--- src/rtl/intc_pkg.sv ---
// intc_pkg: shared definitions for the APB interrupt controller.
//   - APB address width and register word offsets
//   - INTC_MAX_SRC: upper bound on interrupt sources
//   - prio_enc(): lowest-index-wins priority encoder returning {valid, id}
package intc_pkg;

  localparam int unsigned INTC_ADDR_W  = 12;
  localparam int unsigned INTC_MAX_SRC = 32;

  localparam logic [INTC_ADDR_W-1:0] INTC_PENDING = 12'h000;
  localparam logic [INTC_ADDR_W-1:0] INTC_ENABLE  = 12'h004;
  localparam logic [INTC_ADDR_W-1:0] INTC_MODE    = 12'h008;
  localparam logic [INTC_ADDR_W-1:0] INTC_CLAIM   = 12'h00C;
  localparam logic [INTC_ADDR_W-1:0] INTC_SWSET   = 12'h010;

  // Scans from the top down so the lowest set index is the final assignment.
  // id is 0 when nothing is set.
  function automatic logic [5:0] prio_enc(input logic [INTC_MAX_SRC-1:0] vec);
    logic       valid;
    logic [4:0] id;
    valid = 1'b0;
    id    = '0;
    for (int unsigned i = INTC_MAX_SRC; i > 0; i--) begin
      if (vec[i-1]) begin
        valid = 1'b1;
        id    = 5'(i - 1);
      end
    end
    return {valid, id};
  endfunction

endpackage

--- src/rtl/apb_intc_if.sv ---
// apb_intc_if: APB3 bus bundle used by the interrupt controller.
//   paddr/psel/penable/pwrite/pwdata : master -> slave
//   prdata/pready/pslverr            : slave -> master
interface apb_intc_if
  import intc_pkg::*;
();
  logic [INTC_ADDR_W-1:0] paddr;
  logic                   psel;
  logic                   penable;
  logic                   pwrite;
  logic [31:0]            pwdata;
  logic [31:0]            prdata;
  logic                   pready;
  logic                   pslverr;

  modport master (output paddr, psel, penable, pwrite, pwdata,
                  input  prdata, pready, pslverr);
  modport slave  (input  paddr, psel, penable, pwrite, pwdata,
                  output prdata, pready, pslverr);
endinterface

--- src/rtl/intc_src_cond.sv ---
// intc_src_cond: conditions one asynchronous interrupt source.
//   clk, rstn_i : clock, asynchronous active-low reset
//   src_i       : raw asynchronous source
//   s_o         : synchronised level (last stage of the flop chain)
//   rise_o      : one-cycle pulse on a 0->1 transition of s_o
module intc_src_cond #(
  parameter int unsigned SYNC_STAGES = 2
) (
  input  logic clk,
  input  logic rstn_i,
  input  logic src_i,
  output logic s_o,
  output logic rise_o
);

  logic [SYNC_STAGES-1:0] sync_q, sync_d;
  logic                   hist_q, hist_d;

  always_comb begin
    sync_d = {sync_q[SYNC_STAGES-2:0], src_i};
    hist_d = sync_q[SYNC_STAGES-1];
  end

  always_ff @(posedge clk or negedge rstn_i) begin
    if (!rstn_i) begin
      sync_q <= '0;
      hist_q <= 1'b0;
    end else begin
      sync_q <= sync_d;
      hist_q <= hist_d;
    end
  end

  assign s_o    = sync_q[SYNC_STAGES-1];
  assign rise_o = sync_q[SYNC_STAGES-1] & ~hist_q;

endmodule

--- src/rtl/apb_intc.sv ---
// apb_intc: APB3 interrupt controller with per-source enable and
// level/rising-edge mode.
//   clk, rstn_i : clock, asynchronous active-low reset
//   apb_bus     : APB3 slave (zero wait state)
//   src_i       : N_SRC asynchronous interrupt sources
//   irq_o       : registered core interrupt = |(PENDING & ENABLE)
//   irq_id_o    : registered index of lowest enabled pending source
// Registers are held 32 bits wide with bits >= N_SRC forced to zero.
module apb_intc
  import intc_pkg::*;
#(
  parameter int unsigned N_SRC       = 16,
  parameter int unsigned SYNC_STAGES = 2
) (
  input  logic             clk,
  input  logic             rstn_i,
  apb_intc_if.slave        apb_bus,
  input  logic [N_SRC-1:0] src_i,
  output logic             irq_o,
  output logic [4:0]       irq_id_o
);

  localparam logic [31:0] SRC_MASK =
    (N_SRC >= INTC_MAX_SRC) ? '1 : ((32'd1 << N_SRC) - 32'd1);

  logic [N_SRC-1:0] s, rise;

  for (genvar i = 0; i < N_SRC; i++) begin : g_src
    intc_src_cond #(.SYNC_STAGES(SYNC_STAGES)) u_cond (
      .clk    (clk),
      .rstn_i (rstn_i),
      .src_i  (src_i[i]),
      .s_o    (s[i]),
      .rise_o (rise[i])
    );
  end

  logic [31:0] pending_q, pending_d;
  logic [31:0] enable_q,  enable_d;
  logic [31:0] mode_q,    mode_d;
  logic        irq_q,     irq_d;
  logic [4:0]  irq_id_q,  irq_id_d;

  logic        access, wr_acc, rd_acc, mapped;
  logic        sel_pending, sel_enable, sel_mode, sel_claim, sel_swset;
  logic [31:0] wdata_m, s32, rise32;
  logic [31:0] w1c, swset, claim_oh, mode_chg, edge_next;
  logic [5:0]  win;

  assign s32    = 32'(s);
  assign rise32 = 32'(rise);

  always_comb begin
    access      = apb_bus.psel & apb_bus.penable;
    wr_acc      = access & apb_bus.pwrite;
    rd_acc      = access & ~apb_bus.pwrite;
    sel_pending = (apb_bus.paddr == INTC_PENDING);
    sel_enable  = (apb_bus.paddr == INTC_ENABLE);
    sel_mode    = (apb_bus.paddr == INTC_MODE);
    sel_claim   = (apb_bus.paddr == INTC_CLAIM);
    sel_swset   = (apb_bus.paddr == INTC_SWSET);
    mapped      = sel_pending | sel_enable | sel_mode | sel_claim | sel_swset;
    wdata_m     = apb_bus.pwdata & SRC_MASK;
    win         = prio_enc(pending_q & enable_q);
  end

  // Read mux: combinational from current state, zero outside a read access.
  always_comb begin
    apb_bus.prdata = '0;
    if (rd_acc) begin
      if (sel_pending)     apb_bus.prdata = pending_q;
      else if (sel_enable) apb_bus.prdata = enable_q;
      else if (sel_mode)   apb_bus.prdata = mode_q;
      else if (sel_claim)  apb_bus.prdata = win[5] ? 32'(win[4:0]) + 32'd1 : '0;
    end
  end

  assign apb_bus.pready  = 1'b1;
  assign apb_bus.pslverr = access & ~mapped;

  always_comb begin
    enable_d = enable_q;
    mode_d   = mode_q;
    w1c      = '0;
    swset    = '0;
    claim_oh = '0;
    mode_chg = '0;
    if (wr_acc && sel_enable) enable_d = wdata_m;
    if (wr_acc && sel_mode) begin
      mode_d   = wdata_m;
      mode_chg = wdata_m ^ mode_q;
    end
    if (wr_acc && sel_pending) w1c   = wdata_m;
    if (wr_acc && sel_swset)   swset = wdata_m;
    if (rd_acc && sel_claim && win[5]) claim_oh = 32'd1 << win[4:0];
    // Sets are OR'd after the clear so a coincident hardware set wins.
    edge_next = (pending_q & ~(w1c | claim_oh)) | swset | rise32;
    // Level bits follow s; any bit whose mode is being rewritten is cleared.
    pending_d = ((mode_q & edge_next) | (~mode_q & s32)) & ~mode_chg & SRC_MASK;
    irq_d     = |(pending_q & enable_q);
    irq_id_d  = win[4:0];
  end

  always_ff @(posedge clk or negedge rstn_i) begin
    if (!rstn_i) begin
      pending_q <= '0;
      enable_q  <= '0;
      mode_q    <= '0;
      irq_q     <= 1'b0;
      irq_id_q  <= '0;
    end else begin
      pending_q <= pending_d;
      enable_q  <= enable_d;
      mode_q    <= mode_d;
      irq_q     <= irq_d;
      irq_id_q  <= irq_id_d;
    end
  end

  assign irq_o    = irq_q;
  assign irq_id_o = irq_id_q;

endmodule

--- src/flat_wrapper.sv ---
// flat-port wrapper written by rule: the top's interface ports become plain ports
module apb_intc_flat import intc_pkg::*;
#(
  parameter int unsigned N_SRC       = 16,
  parameter int unsigned SYNC_STAGES = 2
)
  (clk, rstn_i, src_i, irq_o, irq_id_o, apb_bus_paddr, apb_bus_psel, apb_bus_penable, apb_bus_pwrite, apb_bus_pwdata, apb_bus_prdata, apb_bus_pready, apb_bus_pslverr);
  apb_intc_if apb_bus_i ();
  input  logic clk;
  input  logic rstn_i;
  input  logic [N_SRC-1:0] src_i;
  output logic irq_o;
  output logic [4:0] irq_id_o;
  input wire logic [$bits(apb_bus_i.paddr)-1:0] apb_bus_paddr;
  input wire logic [$bits(apb_bus_i.psel)-1:0] apb_bus_psel;
  input wire logic [$bits(apb_bus_i.penable)-1:0] apb_bus_penable;
  input wire logic [$bits(apb_bus_i.pwrite)-1:0] apb_bus_pwrite;
  input wire logic [$bits(apb_bus_i.pwdata)-1:0] apb_bus_pwdata;
  output wire logic [$bits(apb_bus_i.prdata)-1:0] apb_bus_prdata;
  output wire logic [$bits(apb_bus_i.pready)-1:0] apb_bus_pready;
  output wire logic [$bits(apb_bus_i.pslverr)-1:0] apb_bus_pslverr;
  assign apb_bus_i.paddr = apb_bus_paddr;
  assign apb_bus_i.psel = apb_bus_psel;
  assign apb_bus_i.penable = apb_bus_penable;
  assign apb_bus_i.pwrite = apb_bus_pwrite;
  assign apb_bus_i.pwdata = apb_bus_pwdata;
  assign apb_bus_prdata = apb_bus_i.prdata;
  assign apb_bus_pready = apb_bus_i.pready;
  assign apb_bus_pslverr = apb_bus_i.pslverr;
  apb_intc #(.N_SRC(N_SRC), .SYNC_STAGES(SYNC_STAGES)) u_core (.clk(clk), .rstn_i(rstn_i), .apb_bus(apb_bus_i), .src_i(src_i), .irq_o(irq_o), .irq_id_o(irq_id_o));
endmodule
--- config.mk ---
export PLATFORM = ihp-sg13g2
export DESIGN_NAME = apb_intc_flat
export DESIGN_NICKNAME = d
export VERILOG_FILES = /design/src/rtl/intc_pkg.sv /design/src/rtl/apb_intc_if.sv /design/src/rtl/intc_src_cond.sv /design/src/rtl/apb_intc.sv /design/src/flat_wrapper.sv
export SDC_FILE = /design/constraint.sdc
export NUM_CORES = 1
export LEC_CHECK = 0
export ABC_AREA = 1
export BUFFER_PORTS_ARGS = -buffer_cell sg13g2_buf_2
export CAP_MARGIN = 20
export CORE_UTILIZATION = 45
export CTS_CLUSTER_DIAMETER = 50
export CTS_CLUSTER_SIZE = 8
export DETAILED_ROUTE_END_ITERATION = 12
export GPL_TIMING_DRIVEN = 1
export PLACE_DENSITY_LB_ADDON = 0.08
export SETUP_SLACK_MARGIN = 0.2
export SYNTH_ARGS = -nofsm -noshare
export SYNTH_HDL_FRONTEND = slang
export SYNTH_SLANG_ARGS = --single-unit
--- constraint.sdc ---
create_clock -name clk -period 1.9 [get_ports clk]
set_input_delay 0.38 -clock clk [delete_from_list [all_inputs] [get_ports clk]]
set_output_delay 0.38 -clock clk [all_outputs]
set_load 0.01 [all_outputs]
### After elaboration in Yosys (flattened, before gate mapping)

Index checks and enable logic that the tools add are counted.

* register bits after elaboration: 102
* input bits: 65
* output and inout port bits: 40

* add/subtract/negate cells: 1
* eq/ne operators: 4
* shift operators: 1
* multiplexer cells: 74
* bitwise gates (word level): 55
* reductions and logical operators: 8

Operators with widths (count)
* 32-bit 2-to-1 mux: 6
* 5-bit 2-to-1 mux: 32
* 16-bit bitwise AND: 5
* 16-bit 2-to-1 mux: 4
* 16-bit OR: 4
* 16-bit inverter: 3
* 1-bit 2-to-1 mux: 32
* 32-bit OR reduction: 1
* 12-bit by 4-bit == test with 1-bit output, second input constant: 2
* 1-bit bitwise AND: 20
* 1-bit inverter: 18
* 1-bit by 5-bit left shift with 16-bit output, first input constant: 1
* 16-bit bitwise XOR: 1
* 12-bit by 3-bit == test with 1-bit output, second input constant: 1
* 12-bit by 5-bit == test with 1-bit output, second input constant: 1
* 12-bit zero test: 1
* 5-bit by 1-bit adder with 6-bit output, second input constant: 1
* 1-bit logical AND: 6
* 1-bit OR: 4

### Logic depth before layout (Yosys ltp)

* depth in word-level cells: 42
* mapped depth: 22
* gate-level depth less buffers: 22

### Cells and area by module

A second synthesis with hierarchy kept.

* cells, all modules: 582
* area total of the unflattened synthesis: 9058.6 um2

By module, submodules not included
* apb_intc: instances 1, cells each 502, area each 6416.8 um2
* intc_src_cond: instances 16, cells each 5, area each 165.1 um2

### Least setup slack after synthesis

No wires, ideal clock.

* path type: input-to-output
* start point: input port apb_bus_paddr[10]
* end point: output port apb_bus_prdata[10]
* arrival: 1.348 ns
* data required time: 1.520 ns
* setup slack: 0.172 ns
* stages on the path: 7
* path buffers: 1
* cell sequence: or4_1 -> nor4_1 -> nand2_2 -> nor2_2 -> buf_2 -> a22oi_1 -> a21oi_1

* word-level cells in the longest chain between the ends: 6

RTL lines
* from (decl): RTL line flat_wrapper.sv:14 `input wire logic [$bits(apb_bus_i.paddr)-1:0] apb_bus_paddr;`
* 12-bit by 4-bit == test with 1-bit output: RTL line apb_intc.sv:60 `sel_claim = (apb_bus.paddr == INTC_CLAIM);`
* 32-bit 2-to-1 mux: RTL line apb_intc.sv:74 `else if (sel_claim) apb_bus.prdata = win[5] ? 32'(win[4:0]) + 32'd1 : '0;`
* 32-bit 2-to-1 mux: RTL line apb_intc.sv:73 `else if (sel_mode) apb_bus.prdata = mode_q;`
* 32-bit 2-to-1 mux: RTL line apb_intc.sv:72 `else if (sel_enable) apb_bus.prdata = enable_q;`
* 32-bit 2-to-1 mux *: RTL line apb_intc.sv:71 `if (sel_pending) apb_bus.prdata = pending_q;`
* 32-bit 2-to-1 mux *: RTL line apb_intc.sv:70 `if (rd_acc) begin`
* to (decl): RTL line flat_wrapper.sv:19 `output wire logic [$bits(apb_bus_i.prdata)-1:0] apb_bus_prdata;`

Mark *: on every way between the ends. The rest lies on a longest branch, timed or not.

### Worst setup path in the final report

* start point: register u_core.enable_q[15]
* end point: output port apb_bus_prdata[15]

* word-level cells in the longest chain between the ends: 3

RTL lines
* from (decl): RTL line apb_intc.sv:39 `logic [31:0] enable_q, enable_d;`
* from (signal assigned): RTL line apb_intc.sv:113 `enable_q <= enable_d;`
* 32-bit 2-to-1 mux: RTL line apb_intc.sv:72
* 32-bit 2-to-1 mux: RTL line apb_intc.sv:71
* 32-bit 2-to-1 mux: RTL line apb_intc.sv:70

No other way between the ends.

==> results.md <==
* Fill count at between 1000 and 1500
* Maximum vdd drop at just under 7 mV
* First-pass GRT wire length at 27.8 mm
* H-tree levels at 4
* Die span in x at 174 µm
* Well Taps at 0
* IO Pins at about 110
* Largest net degree at the start of global routing at 17
* Initial cell density of the core at between 40% and 50%
* Inserted Diodes at 0
* Gpl congestion at ~0.53
* Worst Path Required at 1.52 ns
* Max-fanout violation count at 1
* Die ar. at 0.0304 mm²
* Sequential area share after synthesis at between 50% and 60%
* Clock transition at path regs at around 0.030 ns
* CTS max path bufs at 2
* Slew HR at about nine tenths
* CTS Hold Bufs at 0
* Via count at between 4000 and 5000
* Num rows at 36
* Yosys warning count at 1
* Dpl ws at -0.0378 ns
* Setup ws final at -0.309 ns
* Net count, final at 820
* Routed length per instance at roughly 24 µm
* Final core utilization at approximately three fifths
* Mapped cell area at 0.00875 mm²
* Core Area at approximately 0.019 mm²
* Metal4 Wirelength at roughly 560 µm
* DRC errors left at 0
* FF+latch count, synth at between 100 and 150
* Setup Skew at 0.00742 ns
* Pwr dens at roughly 440 mW/mm²
* Overall routing resource usage at about 8%
* Multi-input combinational cell area at 0.00328 mm²
* Total Wirelength at roughly 18 mm
* Max-slew violations at 0
* Setup TNS at -1.51 ns
* Critical Path Start Type: flop
* Worst-path maximum fanout at 2
* Initial antenna violation count at 0
* Actual slew at the worst max-slew pin at ~0.25 ns
* DRT Pass-1 Iters at 4
* Max capacitance violation total at 0
* Die height at between 150 and 200 µm
* Fmax at about 450 MHz
* Status: finished, violations left
* First DRT Iteration DRCs at 214
* CTS root buffer: buf_8
* Synth Instances at 565
* Most common flop cell mapped by yosys: dfrbpq_1
* Sink Count at 101
* Final Cell Area at around 0.011 mm²
* Post-synthesis cell type count at 27
* Leakage at roughly 540 nW
* Top cell type's share of synthesized area at around 57%
* Post-synth top cells: nand2_1, dfrbpq_1, inv_1, nor2_1, a22oi_1
* Final Setup Violations at 17
* Post-layout min period at around 2.2 ns
* Syn Area/Cell at roughly 15 µm²
* Hold WC Path Type: in -> reg
* Final HPWL DP at 13.7 mm
* Design Power at 4.96 mW
* Metal2 Wirelength at roughly 9.4 mm
* Cell taking the most area after synthesis: dfrbpq_1
* Final period util at 116%
* Port Buf Inserts at 70
* Critical path endpoint category: output port
* RSZ-0062 raised after global routing: true
* Vias in the first global route at ~4300
* Congestion Overflow GR at 0
* Metal3 wire length at between 8 and 9 mm
* Antenna-violating nets left at 0
* Top post-synthesis cells by area: dfrbpq_1, nand2_1, inv_1, a22oi_1, o21ai_1
* Final hold vios at 0
* Top-count cell post-synth: nand2_1
* CTS tree: done
* Via-to-Cell Ratio at approximately 5.6
* FF+latch area at slightly below 0.005 mm²
* Failing checks: fanout limit, setup timing
* CP arrival at between 1.5 and 2 ns
* Crit Path Class: reg -> out
* Placed Area at roughly 0.0099 mm²
* TritonCTS buffer count at 17
* Worst-Skew Late Latency at ~0.30 ns
* Share of cells above drive strength 1 at between 20% and 30%
* Area Growth Syn to Fin at 29.7%
report_power, final:
group          switching, mW  internal [mW]
Clock                  0.627           1.28
Sequential            0.0155           2.90
Combinational         0.0845         0.0538
Total                  0.727           4.23
flip-flops by register name, indices dropped and copies added (netlist names):
signal and count:
u_core.irq_o 1, u_core.g_src.u_cond.hist_q 16, u_core.pending_q 16, u_core.irq_id_o 4, u_core.mode_q 16, u_core.g_src.u_cond.sync_q 32
u_core.enable_q 16
through the flow:
| step | cells | hold WS [ns] |
|---|---|---|
| 5_1_grt | 764 | 0.135 |
| 4_1_cts | 742 | 0.134 |
| 3_5_place_dp | 690 | 0.184 |
| 2_1_floorplan | 581 | 0.184 |
| 6_report | 764 | 0.168 |
| 3_3_place_gp | 690 | 0.184 |
final timing paths:
kind                                                    from                           endpoint  slack [ns]  depth (start not counted)
setup reg to reg                         u_core.enable_q[15]               u_core.pending_q[11]        0.23                         25
setup / recovery                         u_core.enable_q[15]                 apb_bus_prdata[15]       -0.31                         18
hold reg to reg            u_core.g_src[10].u_cond.sync_q[0]  u_core.g_src[10].u_cond.sync_q[1]        0.19                          0
max in group asynchronous                             rstn_i   u_core.g_src[9].u_cond.sync_q[1]        1.07                          3
min in group asynchronous                             rstn_i     u_core.g_src[10].u_cond.hist_q        0.30                          1
hold / removal                                      src_i[0]   u_core.g_src[0].u_cond.sync_q[0]        0.17                          1
logic make-up after synthesis:
kind of cell,count (synthesis),synth area share [%]
DFF,101,56.6
and+or+nand+nor,245,22.7
AOI/OAI and AO/OA,109,12.8
buffers and inverters,108,7.80
other,2,0.166
layer usage:
metal   track usage (%)  part of all wire (%)
Metal2             19.5                    52
Metal3             13.3                    45
Metal4                0                   3.1
Metal5                0                     0
layout make-up:
type | count | share of cell area [%]
clock inverter | 11 | 0.528
clock buffer | 17 | 6.60
tie | 18 | 1.15
multi-input combinational | 354 | 28.9
sequential | 101 | 43.6
timing repair buffer | 188 | 15.5
inverter | 75 | 3.65
cells in the final DEF (no fill, tap or decap), drive strengths merged, types with 2 or more instances in the layout:
cell and count:
a21oi 27, a221oi 9, a22oi 37, and3 5, buf 205, dfrbpq 101
inv 86, nand2 147, nand3 15, nand4 8, nor2 50, nor2b 2
nor3 15, nor4 2, o21ai 35, tielo 17
critical path, stage by stage (launching register included):
cell,delay [ns]
dfrbpq_2,0.19
buf_1,0.07
buf_1,0.08
buf_1,0.07
buf_1,0.06
buf_1,0.06
buf_1,0.06
buf_1,0.07
buf_1,0.08
buf_1,0.08
buf_1,0.06
buf_1,0.06
buf_1,0.07
buf_1,0.07
buf_1,0.07
buf_1,0.08
nand2_1,0.06
a21oi_1,0.12
buf_2,0.12
what timing repair did:
item	4_1_cts	5_1_grt
setup buffers	24	22
endpoints found under the hold margin	0	0
pin swaps	13	12
setup endpoints to repair	18	33
resized for setup	26	43
(Power assumes the default switching activity.)
